===== config.mk =====
export PLATFORM = ihp-sg13g2
export DESIGN_NAME = reg_file_rd
export DESIGN_NICKNAME = d
export VERILOG_FILES = /design/src/rtl/reg_file_rd.sv
export SDC_FILE = /design/constraint.sdc
export NUM_CORES = 2
export LEC_CHECK = 0
export BUFFER_PORTS_ARGS = -buffer_cell sg13g2_buf_2
export CORE_ASPECT_RATIO = 1.2
export CORE_MARGIN = 20
export CORE_UTILIZATION = 31
export DETAILED_ROUTE_END_ITERATION = 8
export GPL_ROUTABILITY_DRIVEN = 0
export GPL_TIMING_DRIVEN = 0
export SLEW_MARGIN = 10
export SYNTH_ARGS = -nofsm -noshare
export SYNTH_HDL_FRONTEND = slang
export SYNTH_SLANG_ARGS = --single-unit

===== constraint.sdc =====
create_clock -name clk -period 1.3 [get_ports clk]
set_input_delay 0.065 -clock clk [delete_from_list [all_inputs] [get_ports clk]]
set_output_delay 0.065 -clock clk [all_outputs]
set_load 0.02 [all_outputs]

===== src/rtl/reg_file_rd.sv =====
// rtl/reg_file_rd.sv - register file, registered two-port read, r0 hardwired to zero; REGFILE_BYPASS_EN selects write-first forwarding
module reg_file_rd #(
    parameter int bit_size  = 32,
    parameter int addr_size = 5
) (
    input  logic                 clk,
    input  logic                 rst,
    input  logic                 wen,
    input  logic [addr_size-1:0] wa,
    input  logic [bit_size-1:0]  wd,
    input  logic                 ren,
    input  logic [addr_size-1:0] ra1,
    input  logic [addr_size-1:0] ra2,
    output logic [bit_size-1:0]  rd1,
    output logic [bit_size-1:0]  rd2,
    output logic                 rvalid
);

    localparam int depth = 2 ** addr_size;

    logic [bit_size-1:0] regs [depth];
    logic                wr_ok;
    logic [bit_size-1:0] rd1_next;
    logic [bit_size-1:0] rd2_next;

    // Writes to r0 are dropped here, so r0 stays at its reset value of zero.
    assign wr_ok = wen && (wa != '0);

    always_comb begin
        rd1_next = regs[ra1];
        rd2_next = regs[ra2];
`ifdef REGFILE_BYPASS_EN
        if (wr_ok && (wa == ra1)) rd1_next = wd;
        if (wr_ok && (wa == ra2)) rd2_next = wd;
`endif
    end

    always_ff @(posedge clk or negedge rst) begin
        if (!rst) begin
            for (int i = 0; i < depth; i++) regs[i] <= '0;
            rd1    <= '0;
            rd2    <= '0;
            rvalid <= 1'b0;
        end else begin
            if (wr_ok) regs[wa] <= wd;
            rvalid <= ren;
            if (ren) begin
                rd1 <= rd1_next;
                rd2 <= rd2_next;
            end
        end
    end

endmodule


---- After elaboration in Yosys (flattened, before gate mapping) ----
Cells that the tools add are included.
storage, ports and cells
  flip-flop bits (word level) ............. 1089
  bits of input ports ..................... 51
cells by class
  magnitude comparators ................... 4
  mux-type cells .......................... 9
  bitwise operators ....................... 3
  reduce and logical (&&, ||, !) cells .... 3
operators with widths
  cell                                                         count
  bitwise mux 1024 bit                                         1
  binary-select mux 32 bit (select 5 bit)                      2
  demux 32 bit (select 5 bit)                                  1
  2-to-1 mux 32 bit                                            5
  >= comparator 6 bit (second input constant)                  3
  inverter 5 -> 6 bit                                          3
  less-than comparator 6 x 1 -> 1 bit (second input constant)  1
  nonzero test 5 bit                                           1
  logical AND 1 bit                                            2

---- Logic depth before layout (Yosys ltp) ----
  word-level depth ........................ 6
  gate-level depth with buffers ........... 9

---- Worst setup path after synthesis ----
OpenSTA, ideal clock, no wires.
  kind .................................... input -> register
  from .................................... input port ra1[2]
  to ...................................... register rd1[24]
  library setup time ...................... 122 ps
  arrival ................................. 904 ps
  slack ................................... 274 ps
  stages .................................. 7
  cells stage by stage .................... buf_16 -> buf_16 -> buf_16 -> mux4_1 -> mux2_1 -> mux4_1 -> mux2_1
between the ends
  longest elaborated chain between the ends .. 4
RTL lines
  item                                                   line  source
  from (decl)                                            12    input logic [addr_size-1:0] ra1,
  inverter 5 -> 6 bit (implied by the code)              30    rd1_next = regs[ra1];
  binary-select mux 32 bit (select 5 bit)                30
  2-to-1 mux 32 bit (implied by the code) (2 in series)  30
  to (signal assigned)                                   48    rd1 <= rd1_next;
  to (decl)                                              14    output logic [bit_size-1:0] rd1,
No other way between the ends. The select of a mux whose other input is x is not followed.
A chain may end at the register's enable or synchronous reset.

---- Final worst setup path ----
  from .................................... input port ra2[2]
  to ...................................... register rd2[28]
between the ends
  longest elaborated chain between the ends .. 4
RTL lines
  item                                                   line  source
  from (decl)                                            13    input logic [addr_size-1:0] ra2,
  inverter 5 -> 6 bit (implied by the code)              31    rd2_next = regs[ra2];
  binary-select mux 32 bit (select 5 bit)                31
  2-to-1 mux 32 bit (implied by the code) (2 in series)  31
  to (signal assigned)                                   49    rd2 <= rd2_next;
  to (decl)                                              15    output logic [bit_size-1:0] rd2,
No other way between the ends. The select of a mux whose other input is x is not followed.

==> impl_metrics.tcl <==
set metrics [dict create \
    placed_area_mm2 0.111 \
    cpMostUsedCell "buf_16" \
    grt_pass1_wl_um 533000 \
    first_global_vias 42100 \
    grt_use_total_pct 13.6 \
    area_growth_pct 14.4 \
    synth_most_common_cell "mux2_1" \
    vias 45400 \
    clkTransAtPathRegs_ns 0.03 \
    grt_max_degree 17 \
    dp_hpwl_um 332000 \
    yosys_warnings 1 \
    die_x_um 576 \
    detail-route-antenna-nets 0 \
    crit_path_end_kind "flop" \
    drtIter0Drc 5966 \
    max_stage_delay_ns 0.29 \
    avgSynthCellArea_um2 27.1 \
    die_area_mm2 0.393 \
    setup_viol 376 \
    synth-xor-area-share_pct 0 \
    yosysTopAreaCell "dfrbpq_1" \
    slew_headroom_pct 68.1 \
    multiInputGateArea_mm2 0.0457 \
    cp_num_buf_inv 8 \
    firstDrtPassIters 5 \
    gr-total-overflow 0 \
    period_share_pct 117 \
    maxCapViolCount 0 \
    synthesis.area_mm2 0.107 \
    post_drt_wl_per_cell_um 88.8 \
    power_mw 103 \
    cts_buffers 182 \
    period_minus_slack_ns 1.52 \
    p_clk_share_pct 31.3 \
    routed_wl_um 427000 \
    regArea_mm2 0.0518 \
    finalHoldViolations 0 \
    p_sw_share_pct 20.6 \
    synth_cells 3934 \
    outcome "finished, violations left" \
    die_h_um 683 \
    required_ns 1.61 \
    worst_slack_ns -0.224 \
    htreeDepth 5 \
    powerDensity_mw_per_mm2 841 \
    critPathTopFamily "buffers and inverters" \
    antenna_found_initial 19 \
    drv_fanout 1 \
    worst_ir_drop_vdd_v 0.0175 \
    core-area_mm2 0.342 \
    worstSkewPairLatency_ns 0.45 \
    synth_top_cells_by_count "1204 x mux2_1, 1057 x dfrbpq_1, 444 x mux4_1" \
    cp_slowest_cell "nand4_1" \
    violations "fanout limit, setup timing" \
    viasPerCell 9.44 \
    synth_comb_area_leader "multiplexers" \
    whs_ns 0.120 \
    yosysUniqueCellTypes 36 \
    final_max_slew_viol_count 0 \
    drc 0 \
    yosysSeqAreaShare_pct 48.5 \
    drive_above_1_share_pct 17.0 \
    startpoint_type "input pin" \
    path_cells "buf_2, buf_16, buf_16, buf_4, buf_16, buf_8, buf_8, buf_4, a22oi_1, a21o_1, nand4_1, mux2_1" \
    leakage_nw 14800 \
    synth_seq_cells 1057 \
    cts_tree "done" \
    fin_nets 4852 \
    pre_cts_ws_ns -2.43 \
    internal-power_mw 81.5 \
    skew_ns 0.0227 \
    final_area_mm2 0.122 \
    taps 0 \
    synth_compound_area_share_pct 2.42 \
    power.switching_mw 21.1 \
    cts_root_buffer "buf_16" \
    synth_top_area_share_pct 48.5 \
    synthFlopType "dfrbpq_1" \
    p_seq_share_pct 54.3 \
    ios 116 \
    nFillCells 20300 \
    io_buffer_count 71 \
    cts.sinks 1057 \
    row_count 169 \
    fmax_mhz 656 \
    hold_path.class "input pin to flop" \
    syn_nets 3985 \
    ys_top_cells_by_area "dfrbpq_1 49%, mux2_1 20%, mux4_1 16%" \
    worstSetupPathType "input pin to flop" \
    cp_max_fo 8 \
    arrival_ns 1.84 \
    synthMuxAreaShare_pct 36.3 \
    cts_max_path_buffers 4 \
    synth-simple-area-share_pct 4.07 \
    max_slew.worst_pin.slew_ns 0.800 \
    start_util_pct 31.2 \
    combPwrFrac_pct 14.5 \
]
==> metal layers <==
layer	routed length (µm)	up-vias	track usage [%]
Metal1	-	17900	-
Metal2	172000	23200	28.8
Metal3	180000	3929	20.8
Metal4	68500	353	5.41
Metal5	6310	-	0.501
==> per-stage QoR <==
stage | TNS, ns | utilization (%) | instances
6_report | -19.15 | 35.7 | 4808
3_3_place_gp | - | 31.4 | 4005
2_1_floorplan | 0 | - | 3934
5_1_grt | -0.00372 | 35.7 | 4806
3_5_place_dp | -844.65 | 32.6 | 4563
4_1_cts | 0 | 35.6 | 4803
==> state kept, by name, indices dropped and copies added (netlist names) <==
name / flops
rd1: 32
rd2: 32
regs: 992
rvalid: 1
==> cells by family after synthesis <==
logic type / Yosys count
mux: 1648
flops: 1057
simple gates: 488
buf+inv: 514
compound gates: 227
==> worst min-delay path, stage by stage <==
cell	delay, ns
buf_8	0.06
nor2b_2	0.04
nand2_2	0.07
nor2_2	0.05
buf_8	0.10
mux2_1	0.10
==> path summary, 6_finish.rpt <==
| check | startpoint | endpoint | slack, ns | cells after the start |
|---|---|---|---|---|
| min reg2reg | rd2[26] | rd2[26] | 0.30 | 2 |
| max reg2reg | regs[348] | rd2[28] | 0.04 | 5 |
| min | wa[3] | regs[352] | 0.12 | 6 |
| max | ra2[2] | rd2[28] | -0.22 | 12 |
| min in group asynchronous | rst | regs[431] | 0.45 | 3 |
| max in group asynchronous | rst | regs[279] | -0.05 | 6 |
==> cells in the final DEF, fill, tap and decap left out, drive strengths merged, types with 3 or more instances in the layout <==
cell	instances
nor2	58
nand3b	20
dlygate4sd3	49
o21ai	46
nand2	136
nand3	91
nor3	19
a21oi	13
dfrbpq	1057
mux2	1204
or2	9
and3	9
a22oi	94
nand4	24
a21o	26
inv	28
a221oi	48
mux4	444
nor4	3
buf	1309
nor2b	25
nand2b	75
and2	18
==> area by class of cell <==
class	count	share of cell area, %
inverter	27	0.138
sequential	1057	42.4
clock inverter	1	0.00446
timing repair buffer	683	5.54
clock buffer	188	6.98
antenna	2	0.00891
multi-input combinational	2363	37.4
buffer	487	7.51
==> power groups by stage <==
stage	clock network (mW)	registers (mW)	logic, mW
5_1_grt	32.8	56.0	15.4
3_3_place_gp	0	57.8	13.2
4_1_cts	31.6	55.5	14.5
3_5_place_dp	0	55.8	14.3
2_1_floorplan	0	54.7	9.49
6_report	32.1	55.7	14.8
==> repair_timing <==
item / 4_1_cts / 5_1_grt
pin swaps: 13 / 9
hold buffers: 46 / 3
setup buffers: 6 / 0
resized for setup: 292 / 34
hold endpoints to repair: 240 / 3
setup endpoints to repair: 366 / 83
Power figures use the tool's default switching activity.
